[src/rtl/frame_tx_if.sv]
// frame_tx request/ack handshake bundle.
// The master offers a payload word; the slave reports accept, busy and done.
interface frame_tx_if;
   logic [31:0] din_tx;
   logic        req_tx;
   logic        ack_tx;
   logic        busy_tx;
   logic        done_tx;

   modport master (
      output din_tx,
      output req_tx,
      input  ack_tx,
      input  busy_tx,
      input  done_tx
   );

   modport slave (
      input  din_tx,
      input  req_tx,
      output ack_tx,
      output busy_tx,
      output done_tx
   );
endinterface

[src/rtl/frame_tx.sv]
// Frame transmitter: 4 header bytes plus a 32-bit payload, big-endian.
// Every byte goes out as UART 8N1 on txd, BAUD_DIV clocks per bit.
module frame_tx #(
   parameter int unsigned BAUD_DIV = 16,
   parameter logic [7:0]  H1       = 8'hC4,
   parameter logic [7:0]  H2       = 8'hC9,
   parameter logic [7:0]  H3       = 8'hCC,
   parameter logic [7:0]  H4       = 8'hD2
) (
   input  logic       clk,
   input  logic       rst,
   frame_tx_if.slave  bus,
   output logic       txd
);

   localparam int unsigned BW = $clog2(BAUD_DIV);
   localparam logic [BW-1:0] BAUD_LAST = BW'(BAUD_DIV - 1);

   typedef enum logic {IDLE, SEND} state_e;

   state_e          state_q, state_d;
   logic [BW-1:0]   baud_q, baud_d;
   logic [3:0]      bit_q, bit_d;
   logic [2:0]      byte_q, byte_d;
   logic [31:0]     shreg_q, shreg_d;
   logic            txd_q, txd_d;
   logic            ack_q, ack_d;
   logic            busy_q, busy_d;
   logic            done_q, done_d;
   logic [7:0]      cur_byte;

   always_comb begin
      cur_byte = H1;
      unique case (byte_q)
         3'd0: cur_byte = H1;
         3'd1: cur_byte = H2;
         3'd2: cur_byte = H3;
         3'd3: cur_byte = H4;
         3'd4: cur_byte = shreg_q[31:24];
         3'd5: cur_byte = shreg_q[23:16];
         3'd6: cur_byte = shreg_q[15:8];
         3'd7: cur_byte = shreg_q[7:0];
      endcase
   end

   // txd_d is the line level for the cycle after this edge
   always_comb begin
      state_d = state_q;
      baud_d  = baud_q;
      bit_d   = bit_q;
      byte_d  = byte_q;
      shreg_d = shreg_q;
      txd_d   = txd_q;
      busy_d  = busy_q;
      ack_d   = 1'b0;
      done_d  = 1'b0;
      unique case (state_q)
         IDLE: begin
            txd_d  = 1'b1;
            busy_d = 1'b0;
            if (bus.req_tx) begin
               shreg_d = bus.din_tx;
               ack_d   = 1'b1;
               busy_d  = 1'b1;
               txd_d   = 1'b0;
               state_d = SEND;
               baud_d  = '0;
               bit_d   = 4'd0;
               byte_d  = 3'd0;
            end
         end
         SEND: begin
            if (baud_q != BAUD_LAST) begin
               baud_d = baud_q + 1'b1;
            end else begin
               baud_d = '0;
               if (bit_q == 4'd9) begin
                  bit_d = 4'd0;
                  if (byte_q == 3'd7) begin
                     state_d = IDLE;
                     busy_d  = 1'b0;
                     done_d  = 1'b1;
                     txd_d   = 1'b1;
                     byte_d  = 3'd0;
                  end else begin
                     byte_d = byte_q + 3'd1;
                     txd_d  = 1'b0;
                  end
               end else begin
                  bit_d = bit_q + 4'd1;
                  txd_d = (bit_q < 4'd8) ? cur_byte[bit_q[2:0]] : 1'b1;
               end
            end
         end
      endcase
   end

   always_ff @(posedge clk) begin
      if (rst) begin
         state_q <= IDLE;
         baud_q  <= '0;
         bit_q   <= 4'd0;
         byte_q  <= 3'd0;
         shreg_q <= 32'd0;
         txd_q   <= 1'b1;
         ack_q   <= 1'b0;
         busy_q  <= 1'b0;
         done_q  <= 1'b0;
      end else begin
         state_q <= state_d;
         baud_q  <= baud_d;
         bit_q   <= bit_d;
         byte_q  <= byte_d;
         shreg_q <= shreg_d;
         txd_q   <= txd_d;
         ack_q   <= ack_d;
         busy_q  <= busy_d;
         done_q  <= done_d;
      end
   end

   assign bus.ack_tx  = ack_q;
   assign bus.busy_tx = busy_q;
   assign bus.done_tx = done_q;
   assign txd         = txd_q;

endmodule

[src/flat_wrapper.sv]
// flat-port wrapper written by rule: the top's interface ports become plain ports
module frame_tx_flat 
#(
   parameter int unsigned BAUD_DIV = 16,
   parameter logic [7:0]  H1       = 8'hC4,
   parameter logic [7:0]  H2       = 8'hC9,
   parameter logic [7:0]  H3       = 8'hCC,
   parameter logic [7:0]  H4       = 8'hD2
)
  (clk, rst, txd, bus_din_tx, bus_req_tx, bus_ack_tx, bus_busy_tx, bus_done_tx);
  frame_tx_if bus_i ();
  input  logic clk;
  input  logic rst;
  output logic txd;
  input wire logic [$bits(bus_i.din_tx)-1:0] bus_din_tx;
  input wire logic [$bits(bus_i.req_tx)-1:0] bus_req_tx;
  output wire logic [$bits(bus_i.ack_tx)-1:0] bus_ack_tx;
  output wire logic [$bits(bus_i.busy_tx)-1:0] bus_busy_tx;
  output wire logic [$bits(bus_i.done_tx)-1:0] bus_done_tx;
  assign bus_i.din_tx = bus_din_tx;
  assign bus_i.req_tx = bus_req_tx;
  assign bus_ack_tx = bus_i.ack_tx;
  assign bus_busy_tx = bus_i.busy_tx;
  assign bus_done_tx = bus_i.done_tx;
  frame_tx #(.BAUD_DIV(BAUD_DIV), .H1(H1), .H2(H2), .H3(H3), .H4(H4)) u_core (.clk(clk), .rst(rst), .bus(bus_i), .txd(txd));
endmodule
[config.mk]
export PLATFORM = asap7
export DESIGN_NAME = frame_tx_flat
export DESIGN_NICKNAME = d
export VERILOG_FILES = /design/src/rtl/frame_tx_if.sv /design/src/rtl/frame_tx.sv /design/src/flat_wrapper.sv
export SDC_FILE = /design/constraint.sdc
export NUM_CORES = 1
export LEC_CHECK = 0
export BUFFER_PORTS_ARGS = -buffer_cell BUFx2_ASAP7_75t_R
export CAP_MARGIN = 20
export CORE_UTILIZATION = 39
export CORNER = TC
export CTS_CLUSTER_SIZE = 10
export DETAILED_ROUTE_END_ITERATION = 8
export PLACE_DENSITY = 0.71
export SLEW_MARGIN = 5
export SYNTH_ARGS = -nofsm -noshare
export SYNTH_HDL_FRONTEND = slang
export SYNTH_SLANG_ARGS = --single-unit
[constraint.sdc]
# times in ps, capacitances in fF
create_clock -name clk -period 520 [get_ports clk]
set_input_delay 26 -clock clk [delete_from_list [all_inputs] [get_ports clk]]
set_output_delay 26 -clock clk [all_outputs]
set_load 2 [all_outputs]
[asap7_excerpts/config.mk]
# Excerpt of asap7/config.mk
# A value set with ?= is a default, which the design's own settings replace.
export DONT_USE_CELLS          = *x1p*_ASAP7* *xp*_ASAP7*
export DONT_USE_CELLS          += SDF* ICG*
export IO_PLACER_H             ?= M4
export IO_PLACER_V             ?= M5
export MIN_ROUTING_LAYER       ?= M2
export MIN_CLK_ROUTING_LAYER   ?= M4
export MAX_ROUTING_LAYER       ?= M7
[asap7_excerpts/tech.lef]
# Excerpt of asap7/lef/asap7_tech_1x_201209.lef
LAYER M1
  TYPE ROUTING ;
  DIRECTION VERTICAL ;
  PITCH 0.036 ;
  WIDTH 0.018 ;
END M1
LAYER M2
  TYPE ROUTING ;
  DIRECTION HORIZONTAL ;
  WIDTH 0.018 ;
  PITCH 0.045 0.036 ;
END M2
LAYER M3
  TYPE ROUTING ;
  DIRECTION VERTICAL ;
  PITCH 0.036 ;
  WIDTH 0.018 ;
END M3
LAYER M4
  TYPE ROUTING ;
  DIRECTION HORIZONTAL ;
  PITCH 0.048 ;
  WIDTH 0.024 ;
END M4
LAYER M5
  TYPE ROUTING ;
  DIRECTION VERTICAL ;
  PITCH 0.048 ;
  WIDTH 0.024 ;
END M5
LAYER M6
  TYPE ROUTING ;
  DIRECTION HORIZONTAL ;
  PITCH 0.064 ;
  WIDTH 0.032 ;
END M6
LAYER M7
  TYPE ROUTING ;
  DIRECTION VERTICAL ;
  PITCH 0.064 ;
  WIDTH 0.032 ;
  TYPE ROUTING ;
  DIRECTION VERTICAL ;
END M7
# Excerpt of asap7/lef/asap7sc7p5t_28_R_1x_220121a.lef
SITE asap7sc7p5t
  CLASS CORE ;
  SIZE 0.054 BY 0.270 ;
END asap7sc7p5t
[asap7_excerpts/setRC.tcl]
# Excerpt of asap7/setRC.tcl
# Resistance in kohm and capacitance in fF, per um of wire. Final timing uses extracted values instead.
set_layer_rc -layer M2 -resistance 4.62311E-02 -capacitance 1.84542E-01
set_layer_rc -layer M3 -resistance 3.63251E-02 -capacitance 1.53955E-01
set_layer_rc -layer M4 -resistance 2.03083E-02 -capacitance 1.89434E-01
set_layer_rc -layer M5 -resistance 1.93005E-02 -capacitance 1.71593E-01
set_layer_rc -layer M6 -resistance 1.18619E-02 -capacitance 1.76146E-01
set_layer_rc -layer M7 -resistance 1.25311E-02 -capacitance 1.47030E-01
set_wire_rc -signal -resistance 3.23151E-02 -capacitance 1.73323E-01
set_wire_rc -clock -resistance 5.13971E-02 -capacitance 1.44549E-01
[asap7_excerpts/cells.lib]
/* An excerpt, not the whole library; the values are those that the flow read. It holds, for a
   selection of cell families, the type with the most instances after synthesis. It also covers part
   of the worst setup path after layout. Some of that path's arcs have their delay table, with only
   the index points near the path's slews and loads. Of an arc's conditions, only those that set its
   delay on the path are kept. All files have the units and conditions of the first. Other cells,
   attributes and tables are omitted. */
/* asap7/lib/NLDM/asap7sc7p5t_AO_RVT_TT_nldm_211120.lib.gz */
library (asap7sc7p5t_AO_RVT_TT_nldm_211120) {
  delay_model : table_lookup;
  capacitive_load_unit (1,ff);
  leakage_power_unit : "1pW";
  time_unit : "1ps";
  voltage_unit : "1V";
  nom_temperature : 25;
  nom_voltage : 0.7;
  operating_conditions (PVT_0P7V_25C) {
    process : 1;
    temperature : 25;
    voltage : 0.7;
  }
  cell (AO22x1_ASAP7_75t_R) {
    area : 0.13122;
    leakage_power () {
      value : 109.675;
    }
    pin (Y) {
      direction : output;
      function : "(A1 * A2) + (B1 * B2)";
      max_capacitance : 46.08;
    }
    pin (A1) {
      direction : input;
      capacitance : 0.373286;
    }
    pin (A2) {
      direction : input;
      capacitance : 0.408576;
    }
    pin (B1) {
      direction : input;
      capacitance : 0.396932;
    }
    pin (B2) {
      direction : input;
      capacitance : 0.423442;
    }
  }
}
/* asap7/lib/NLDM/asap7sc7p5t_INVBUF_RVT_TT_nldm_220122.lib.gz */
library (asap7sc7p5t_INVBUF_RVT_TT_nldm_211120) {
  cell (INVx1_ASAP7_75t_R) {
    area : 0.04374;
    leakage_power () {
      value : 51.1588;
    }
    pin (Y) {
      direction : output;
      function : "!A";
      max_capacitance : 46.08;
    }
    pin (A) {
      direction : input;
      capacitance : 0.619928;
    }
  }
}
/* asap7/lib/NLDM/asap7sc7p5t_OA_RVT_TT_nldm_211120.lib.gz */
library (asap7sc7p5t_OA_RVT_TT_nldm_211120) {
  lu_table_template (delay_template_7x7_x1) {
    variable_1 : input_net_transition;
    variable_2 : total_output_net_capacitance;
  }
  cell (OA211x2_ASAP7_75t_R) {
    area : 0.11664;
    pin (Y) {
      direction : output;
      function : "(A1 * B * C) + (A2 * B * C)";
      max_capacitance : 92.16;
      timing () {
        related_pin : "B";
        timing_sense : positive_unate;
        timing_type : combinational;
        when : "(A1 * A2 * C)";
        cell_fall (delay_template_7x7_x1) {
          index_1 ("10, 20, 40, 80, 160");
          index_2 ("1.44, 2.88");
          values ( \
            "36.8354, 40.8781", \
            "40.1358, 44.159", \
            "47.7278, 51.6978", \
            "61.6576, 65.7377", \
            "82.877, 87.5061" \
          );
        }
      }
    }
    pin (A1) {
      direction : input;
      capacitance : 0.488092;
    }
    pin (A2) {
      direction : input;
      capacitance : 0.516908;
    }
    pin (B) {
      direction : input;
      capacitance : 0.393812;
    }
    pin (C) {
      direction : input;
      capacitance : 0.404454;
    }
  }
  cell (OA21x2_ASAP7_75t_R) {
    area : 0.10206;
    pin (Y) {
      direction : output;
      function : "(A1 * B) + (A2 * B)";
      max_capacitance : 92.16;
      timing () {
        related_pin : "A2";
        timing_sense : positive_unate;
        timing_type : combinational;
        cell_fall (delay_template_7x7_x1) {
          index_1 ("10, 20, 40");
          index_2 ("1.44, 2.88");
          values ( \
            "25.1128, 28.5773", \
            "28.2634, 31.7266", \
            "34.282, 37.7652" \
          );
        }
      }
    }
    pin (A1) {
      direction : input;
      capacitance : 0.554684;
    }
    pin (A2) {
      direction : input;
      capacitance : 0.584891;
    }
    pin (B) {
      direction : input;
      capacitance : 0.572654;
    }
  }
}
/* asap7/lib/NLDM/asap7sc7p5t_SEQ_RVT_TT_nldm_220123.lib */
library (asap7sc7p5t_SEQ_RVT_TT_nldm_220123) {
  lu_table_template (delay_template_7x7) {
    variable_1 : input_net_transition;
    variable_2 : total_output_net_capacitance;
  }
  cell (DFFHQNx1_ASAP7_75t_R) {
    area : 0.2916;
    leakage_power () {
      value : 229.737;
    }
    pin (QN) {
      direction : output;
      function : "IQN";
      max_capacitance : 46.08;
      timing () {
        related_pin : "CLK";
        timing_sense : non_unate;
        timing_type : rising_edge;
        cell_rise (delay_template_7x7) {
          index_1 ("40, 80, 160");
          index_2 ("11.52, 23.04, 46.08");
          values ( \
            "107.046, 152.682, 243.462", \
            "114.478, 160.117, 250.894", \
            "124.6, 170.263, 261.046" \
          );
        }
      }
    }
    pin (CLK) {
      direction : input;
      capacitance : 0.474736;
    }
    pin (D) {
      direction : input;
      capacitance : 0.558822;
    }
    ff (IQN,IQNN) {
      clocked_on : "CLK";
      next_state : "!D";
    }
  }
}
/* asap7/lib/NLDM/asap7sc7p5t_SIMPLE_RVT_TT_nldm_211120.lib.gz */
library (asap7sc7p5t_SIMPLE_RVT_TT_nldm_211120) {
  lu_table_template (delay_template_7x7_x1) {
    variable_1 : input_net_transition;
    variable_2 : total_output_net_capacitance;
  }
  cell (NAND2x1_ASAP7_75t_R) {
    area : 0.08748;
    leakage_power () {
      value : 91.2355;
    }
    pin (Y) {
      direction : output;
      function : "(!A) + (!B)";
      max_capacitance : 46.08;
    }
    pin (A) {
      direction : input;
      capacitance : 0.990183;
    }
    pin (B) {
      direction : input;
      capacitance : 0.990331;
    }
  }
  cell (NOR2x1_ASAP7_75t_R) {
    area : 0.08748;
    leakage_power () {
      value : 82.0628;
    }
    pin (Y) {
      direction : output;
      function : "(!A * !B)";
      max_capacitance : 46.08;
      timing () {
        related_pin : "B";
        timing_sense : negative_unate;
        timing_type : combinational;
        cell_fall (delay_template_7x7_x1) {
          index_1 ("40, 80, 160");
          index_2 ("1.44, 2.88");
          values ( \
            "19.5744, 26.2043", \
            "25.9605, 35.1044", \
            "34.8514, 47.2917" \
          );
        }
      }
    }
    pin (A) {
      direction : input;
      capacitance : 1.00136;
    }
    pin (B) {
      direction : input;
      capacitance : 1.01718;
    }
  }
  cell (OR4x1_ASAP7_75t_R) {
    area : 0.10206;
    pin (Y) {
      direction : output;
      function : "(A) + (B) + (C) + (D)";
      max_capacitance : 46.08;
      timing () {
        related_pin : "B";
        timing_sense : positive_unate;
        timing_type : combinational;
        cell_fall (delay_template_7x7_x1) {
          index_1 ("5, 10, 20");
          index_2 ("0.72, 1.44");
          values ( \
            "34.338, 38.4063", \
            "35.3552, 39.434", \
            "37.5363, 41.6042" \
          );
        }
      }
    }
    pin (A) {
      direction : input;
      capacitance : 0.596175;
    }
    pin (B) {
      direction : input;
      capacitance : 0.551855;
    }
    pin (C) {
      direction : input;
      capacitance : 0.547777;
    }
    pin (D) {
      direction : input;
      capacitance : 0.567232;
    }
  }
  cell (OR5x1_ASAP7_75t_R) {
    area : 0.11664;
    pin (Y) {
      direction : output;
      function : "(A) + (B) + (C) + (D) + (E)";
      max_capacitance : 46.08;
      timing () {
        related_pin : "D";
        timing_sense : positive_unate;
        timing_type : combinational;
        cell_fall (delay_template_7x7_x1) {
          index_1 ("10, 20, 40");
          index_2 ("0.72, 1.44");
          values ( \
            "45.8259, 50.3696", \
            "47.8468, 52.3726", \
            "51.3961, 55.9351" \
          );
        }
      }
    }
    pin (A) {
      direction : input;
      capacitance : 0.516661;
    }
    pin (B) {
      direction : input;
      capacitance : 0.469667;
    }
    pin (C) {
      direction : input;
      capacitance : 0.468006;
    }
    pin (D) {
      direction : input;
      capacitance : 0.468636;
    }
    pin (E) {
      direction : input;
      capacitance : 0.505944;
    }
  }
}
# ---- Word-level counts from Yosys, hierarchy flattened
# Cells that the tools add are included.
dict set report classes {
  muxes 29
  n_reduce_logical 7
  order_cmp 2
  bitwise 2
  addsub 3
  eq_ne 13
}
# cell n
set op_table {}
lappend op_table {{$pmux 8 s8} 1}
lappend op_table {{$mux 4} 4}
lappend op_table {{$pmux 4 s2} 2}
lappend op_table {{$mux 1} 13}
lappend op_table {{$eq 3x3->1 const B} 4}
lappend op_table {{$mux 3} 4}
lappend op_table {{$add 4x1->4 const B} 2}
lappend op_table {{$ne 2x2->1 const B} 4}
lappend op_table {{$eq 3x2->1 const B} 2}
lappend op_table {{$pmux 1 s2} 3}
lappend op_table {{$pmux 3 s2} 1}
lappend op_table {{$reduce_and 3->1} 2}
lappend op_table {{$eq 4x4->1 const B} 1}
lappend op_table {{$lt 3x4->1 const B} 1}
lappend op_table {{$lt 4x4->1 const B} 1}
lappend op_table {{$ne 4x4->1 const B} 1}
lappend op_table {{$reduce_and 2->1} 2}
lappend op_table {{$reduce_or 4->1} 1}
lappend op_table {{$add 3x1->3 const B} 1}
lappend op_table {{$bmux 1 s3} 1}
lappend op_table {{$eq 3x1->1 const B} 1}
lappend op_table {{$logic_not 3->1} 1}
lappend op_table {{$not 1->1} 2}
lappend op_table {{$reduce_or 2->1} 1}
dict set report totals {
  regBits 48
  inputBits 35
  out_inout_bits 4
  wordCells 65
}

# ---- Depth between registers and ports, before layout
dict set report logic_depth {
  depth_word 8
  depth_mapped 8
  depth_no_buf 6
}

# ---- Worst setup path after synthesis
# Ideal clock, no wire load.
dict set report synth_timing {
  kind {reg-to-reg}
  startpoint {reg u_core.baud_q[0]}
  endpoint {reg u_core.bit_q[3]}
  n_path_buf 0
  period_less_slack_ps 288.9
  setup_time_ps 20.4
  setup_slack_ps 231.1
  path_stages_with_launch 7
  required_time_ps 499.6
  arrival_ps 268.5
  path_cell_list {DFFHQNx1 OR4x1 OA21x2 OR2x2 OR3x1 XOR2x2 AND3x1}
}
dict set report synth_via {
  elab_chain_len 3
}
# item line_no
set synth_rtl {}
lappend synth_rtl {{start, declared} frame_tx.sv:22} ;# logic [BW-1:0] baud_q, baud_d;
lappend synth_rtl {{start signal, assigned} frame_tx.sv:111} ;# baud_q <= baud_d;
lappend synth_rtl {{$ne 4x4->1} frame_tx.sv:73} ;# if (baud_q != BAUD_LAST) begin
lappend synth_rtl {{$ne 2x2->1 (no line)} -}
lappend synth_rtl {{$reduce_and 2->1 (no line)} -}
lappend synth_rtl {{end signal, assigned} frame_tx.sv:112} ;# bit_q <= bit_d;
lappend synth_rtl {{end, declared} frame_tx.sv:23} ;# logic [3:0] bit_q, bit_d;
# No other way between the ends.
# A chain may end at the register's enable or synchronous reset.

# ---- Worst setup path after layout
dict set report layout_timing {
  startpoint {reg u_core.byte_q[1]}
  endpoint {reg u_core.txd_q, in the netlist u_core.txd}
}
dict set report layout_via {
  elab_chain_len 8
  word_cells_on_any_way 16
  cone_classes {7 x eq/ne; 8 x mux; 1 x reduce/logical}
}
# item line_no
set layout_rtl {}
lappend layout_rtl {{start, declared} frame_tx.sv:24} ;# logic [2:0] byte_q, byte_d;
lappend layout_rtl {{start signal, assigned} frame_tx.sv:113} ;# byte_q <= byte_d;
lappend layout_rtl {{$eq 3x3->1 (tied with other cells)} {frame_tx.sv:34, frame_tx.sv:79}}
lappend layout_rtl {{$pmux 8 s8} frame_tx.sv:34} ;# unique case (byte_q)
lappend layout_rtl {{$bmux 1 s3} frame_tx.sv:91} ;# txd_d = (bit_q < 4'd8) ? cur_byte[bit_q[2:0]] : 1'b1;
lappend layout_rtl {{$mux 1 (implied by the code)} frame_tx.sv:91}
lappend layout_rtl {{$mux 1} frame_tx.sv:91}
lappend layout_rtl {{$mux 1 *} frame_tx.sv:77} ;# if (bit_q == 4'd9) begin
lappend layout_rtl {{$mux 1 *} frame_tx.sv:73}
lappend layout_rtl {{$pmux 1 s2 *} frame_tx.sv:57} ;# unique case (state_q)
lappend layout_rtl {{end signal, assigned} frame_tx.sv:115} ;# txd_q <= txd_d;
lappend layout_rtl {{end, declared} frame_tx.sv:26} ;# logic txd_q, txd_d;
# Every way passes the cells marked *; elsewhere a longest branch is shown, timed or not. The select of a mux whose other input is x is not followed.

# ---- Cells and area after synthesis, for the excerpt's cell types
# cell n area_um2
set synth_cells_by_type {}
lappend synth_cells_by_type {INVx1 49 2.143}
lappend synth_cells_by_type {DFFHQNx1 48 13.997}
lappend synth_cells_by_type {AO22x1 32 4.199}
lappend synth_cells_by_type {NAND2x1 14 1.225}
lappend synth_cells_by_type {NOR2x1 12 1.050}
lappend synth_cells_by_type {OA211x2 10 1.166}
lappend synth_cells_by_type {OA21x2 8 0.816}
lappend synth_cells_by_type {OR4x1 6 0.612}
lappend synth_cells_by_type {OR5x1 3 0.350}
lappend synth_cells_by_type {{other types (17)} 78 7.873}
lappend synth_cells_by_type {total 260 33.432}

# ---- Slew, load and delay along the final worst setup path
# Loads are pin plus wire capacitance. Wire resistance can move a delay away from a plain table lookup.
dict set report layout_path_start {
  kind {reg-to-reg}
  launch_clk_at_ps 56.2
}
# cell arc edges input_wire_delay_ps in_slew_ps fanout load_fF cell_delay_ps out_arrival_ps
set layout_path_arcs {}
lappend layout_path_arcs {DFFHQNx1 CLK->QN rise->rise 0.0 41.6 21 15.54 122.4 178.7}
lappend layout_path_arcs {NOR2x1 B->Y rise->fall 1.3 149.9 4 2.52 42.6 222.6}
lappend layout_path_arcs {OA211x2 B->Y fall->fall 0.2 48.3 1 0.52 48.1 270.8}
lappend layout_path_arcs {OR5x1 D->Y fall->fall 0.0 12.4 1 0.43 44.5 315.3}
lappend layout_path_arcs {OA211x2 B->Y fall->fall 0.0 14.5 1 0.59 36.0 351.3}
lappend layout_path_arcs {OR4x1 B->Y fall->fall 0.0 12.6 1 0.74 36.0 387.3}
lappend layout_path_arcs {OA21x2 A2->Y fall->fall 0.1 13.9 1 0.59 24.3 411.7}
dict set report layout_path_end {
  arrival_ps 411.7
  required_time_ps 578.9
  setup_slack_ps 167.2
}

==> run_results.csv <==
group,metric,value,unit
run_status,status,"complete, no violations",
yosys,netlist-cell-type-count,26,
yosys,synth.cell_area,33.4,sq um
sta,max-slew-margin-rel,43.8,%
setup_path,crit_fanout,21,
place,dp_hpwl,433,microns
setup_path,r2r.worst_path.cells,6,
die,fp.dieArea,127,sq um
yosys,synth_top_area_share,41.9,%
setup_path,critical_path.top_delay_family,"simple AND/OR/NAND/NOR gates",
power_and_ir_drop,design_power_total,0.000204,W
yosys,yosys.area.top_type,"DFFHQNx1_ASAP7_75t_R",
routing,detailedRoute.firstPassIterationCount,4,
place,place.gp.congestion,0.545,
clock_network,cts_inserted_buffers,5,
yosys,synth.yosys.seq_area_share,41.9,%
global_routing,wire_length_of_the_first_global_routing_pass,1030,microns
yosys,postSynthAreaPerCell,0.129,sq um
sta,worstMarginPinSlew,180,ps
global_routing,grt_pass1_vias,2409,
setup_path,critical_path.n_buffers_inverters,0,
routing,routed-via-count,2525,
layout,most_frequent_standard_cell_in_the_layout_excluding_fill_and_tap_cells,"BUFx2_ASAP7_75t_R",
die,core_area,81.8,sq um
job,max_cap_viol_count,0,
sta,final.hold.worst_slack,2.45,ps
place,dpl.cell_count,350,
layout,flow.area_growth_from_synthesis,26.0,%
clock_network,clk_root_buffer_cell,"BUFx2_ASAP7_75t_R",
clock_network,post_cts_resize_count,0,
layout,final_cells,424,
routing,ant_nets,0,
clock_network,htreeDepth,2,
die,placement_rows,33,
power_and_ir_drop,irDropWorstVdd,1.11,mV
place,numPortBuffers,38,
sta,period_utilization_post_route,67.9,%
setup_path,r2r-start,"u_core.byte_q[1]",
setup_path,rr_endpoint,"u_core.txd",
sta,finalHoldViolCount,0,
clock_network,tritoncts_clock_tree,"done",
routing,first_iteration_detailed_routing_drc_count,44,
sta,layout_min_cycle_time,353,ps
setup_path,critical_path_required,579,ps
layout,final_cell_utilization_of_the_core,51.5,%
yosys,synth_nets,295,
die,ios,39,
setup_path,crit_path_max_incr_delay,122,ps
global_routing,global_route.usage.total,6.29,%
routing,wl,611,microns
setup_path,r2r_slack,167,ps
layout,nNetsFinal,392,
clock_network,clock_sinks,48,
power_and_ir_drop,power_per_cell_area,4830,mW/mm^2
layout,share_of_cells_above_drive_strength_1,41.6,%
min_path,min-delay-start,"bus_req_tx",
sta,setup_viol_count_final,0,
routing,via_per_inst,5.96,
clock_network,clkTransAtPathRegs,42,ps
power_and_ir_drop,total_leakage_power,35.2,nW
min_path,timing.hold.worst.class,"in -> reg",
layout,antenna_cells_inserted,0,
setup_path,timing.critical_path.arrival,412,ps
min_path,hold_path_depth,3,
yosys,yosysWarnings,1,
setup_path,worst-setup-path-type,"reg -> reg",
min_path,min_to,"u_core.state_q",
yosys,synth-seq-cells,48,
sta,clock.fmax,2830,MHz
setup_path,worst_path_most_repeated_cell,"OA211x2_ASAP7_75t_R",
routing,avgRoutedWirePerCell,1.44,microns
yosys,netlist_instances,260,
setup_path,setup.worst_path.start_class,"register",
clock_network,cts_max_path_buffers,2,
sta,slew_viol_final,0,
die,starting_density_of_the_core,40.9,%
routing,drc,0,
setup_path,critPathSlowestCell,"DFFHQNx1_ASAP7_75t_R",
sta,tns,0,ps
global_routing,maximum_number_of_pins_on_one_net_before_global_route_repair,36,
setup_path,critical_path.cell_chain,"NOR2x1 -> OA211x2 -> OR5x1 -> OA211x2 -> OR4x1 -> OA21x2",
layout,most-common-layout-cells,"BUFx2_ASAP7_75t_R, INVx1_ASAP7_75t_R, DFFHQNx1_ASAP7_75t_R, AO22x1_ASAP7_75t_R",
die,die_x,11.3,microns
yosys,ys_top_cells_by_area,"DFFHQNx1_ASAP7_75t_R, AO22x1_ASAP7_75t_R, INVx1_ASAP7_75t_R, AO21x1_ASAP7_75t_R, NAND2x1_ASAP7_75t_R",
sta,finClkSkew,5.32,ps
die,fp.dieH,11.3,microns
setup_path,critical_path.endpoint_type,"register",
clock_network,clk_latency,57,ps
sta,rsz_0062_raised_after_global_routing,"false",
global_routing,globalRoute.totalOverflow,0,
## power breakdown
| part | internal (W) | switching [W] | total (W) | leakage, nW |
|---|---|---|---|---|
| combinational | 0.0000191 | 0.0000147 | 0.0000338 | 23.9 |
| clock | 0.0000149 | 0.0000350 | 0.0000499 | 0.605 |
| sequential | 0.000116 | 0.00000394 | 0.000120 | 10.7 |
| total | 0.000150 | 0.0000536 | 0.000204 | 35.2 |
## cells by family after synthesis
kind of cell,after synthesis,share of synthesized area [%]
buffers and inverters,65,11.1
XOR/XNOR,5,2.40
AO/OA/AOI/OAI,73,25.8
flip-flops,48,41.9
AND/OR/NAND/NOR,69,18.8
## layout make-up
class                           count  area [sq um]
Fill cell                         420          39.7
Multi-Input combinational cell    147          15.7
Sequential cell                    48          14.0
Timing Repair Buffer              105          7.67
Inverter                           50          2.22
Tap cell                           66          1.92
Clock buffer                        7         0.510
Clock inverter                      1         0.102
## state kept, by name, indices dropped and copies added, names as in the netlist
| signal | flops |
|---|---|
| u_core.shreg_q | 32 |
| u_core.baud_q | 4 |
| u_core.bit_q | 4 |
| u_core.byte_q | 3 |
| u_core.bus.ack_tx | 1 |
| u_core.bus.busy_tx | 1 |
| u_core.bus.done_tx | 1 |
| u_core.state_q | 1 |
| u_core.txd | 1 |
## synth_stat cells
master / number
AND2x2_ASAP7_75t_R: 8
AND3x1_ASAP7_75t_R: 9
AND4x1_ASAP7_75t_R: 5
AO21x1_ASAP7_75t_R: 14
AO221x1_ASAP7_75t_R: 2
AO22x1_ASAP7_75t_R: 32
AO31x2_ASAP7_75t_R: 1
AO32x1_ASAP7_75t_R: 1
AOI21x1_ASAP7_75t_R: 3
BUFx12f_ASAP7_75t_R: 2
BUFx2_ASAP7_75t_R: 11
BUFx3_ASAP7_75t_R: 2
DFFHQNx1_ASAP7_75t_R: 48
INVx1_ASAP7_75t_R: 49
INVx3_ASAP7_75t_R: 1
NAND2x1_ASAP7_75t_R: 14
NOR2x1_ASAP7_75t_R: 12
OA211x2_ASAP7_75t_R: 10
OA21x2_ASAP7_75t_R: 8
OAI21x1_ASAP7_75t_R: 2
OR2x2_ASAP7_75t_R: 3
OR3x1_ASAP7_75t_R: 9
OR4x1_ASAP7_75t_R: 6
OR5x1_ASAP7_75t_R: 3
XNOR2x2_ASAP7_75t_R: 3
XOR2x2_ASAP7_75t_R: 2
## worst max path at each step
| stage | startpoint | endpoint | slack (ps) | cells past startpoint |
|---|---|---|---|---|
| 6_report | u_core.byte_q[1] | u_core.txd | 167 | 6 |
| 5_1_grt | u_core.byte_q[1] | u_core.txd | 159 | 6 |
| 4_1_cts | u_core.byte_q[1] | u_core.txd | 168 | 6 |
| 3_5_place_dp | u_core.byte_q[1] | u_core.txd | 172 | 6 |
| 3_3_place_gp | u_core.byte_q[1] | u_core.txd | 174 | 6 |
| 2_1_floorplan | u_core.baud_q[0] | u_core.bit_q[3] | 231 | 6 |
## layer usage
metal,routed length (microns),vias to the layer above,GRT usage (%)
M7,0,-,0
M6,0,0,0
M5,22,0,2.21
M4,47,24,2.39
M3,282,115,11.8
M2,259,1307,14.5
M1,-,1079,-
## stage by stage
stage / area (sq um) / worst slack [ps]
2_1_floorplan: 33.4 / 231
3_3_place_gp: 36.7 / 174
3_5_place_dp: 36.7 / 172
4_1_cts: 41.8 / 168
5_1_grt: 42.1 / 159
6_report: 42.1 / 167
## timing repair
| action | CTS | global route |
|---|---|---|
| endpoints found under the hold margin | 36 | 4 |
| setup buffers | 0 | 0 |
| hold buffers | 62 | 4 |
## worst reg2reg max path, stage delays in order (launching register included)
cell                  delay [ps]
DFFHQNx1_ASAP7_75t_R         122
NOR2x1_ASAP7_75t_R            44
OA211x2_ASAP7_75t_R           48
OR5x1_ASAP7_75t_R             45
OA211x2_ASAP7_75t_R           36
OR4x1_ASAP7_75t_R             36
OA21x2_ASAP7_75t_R            24
(Power assumes the default switching activity.)
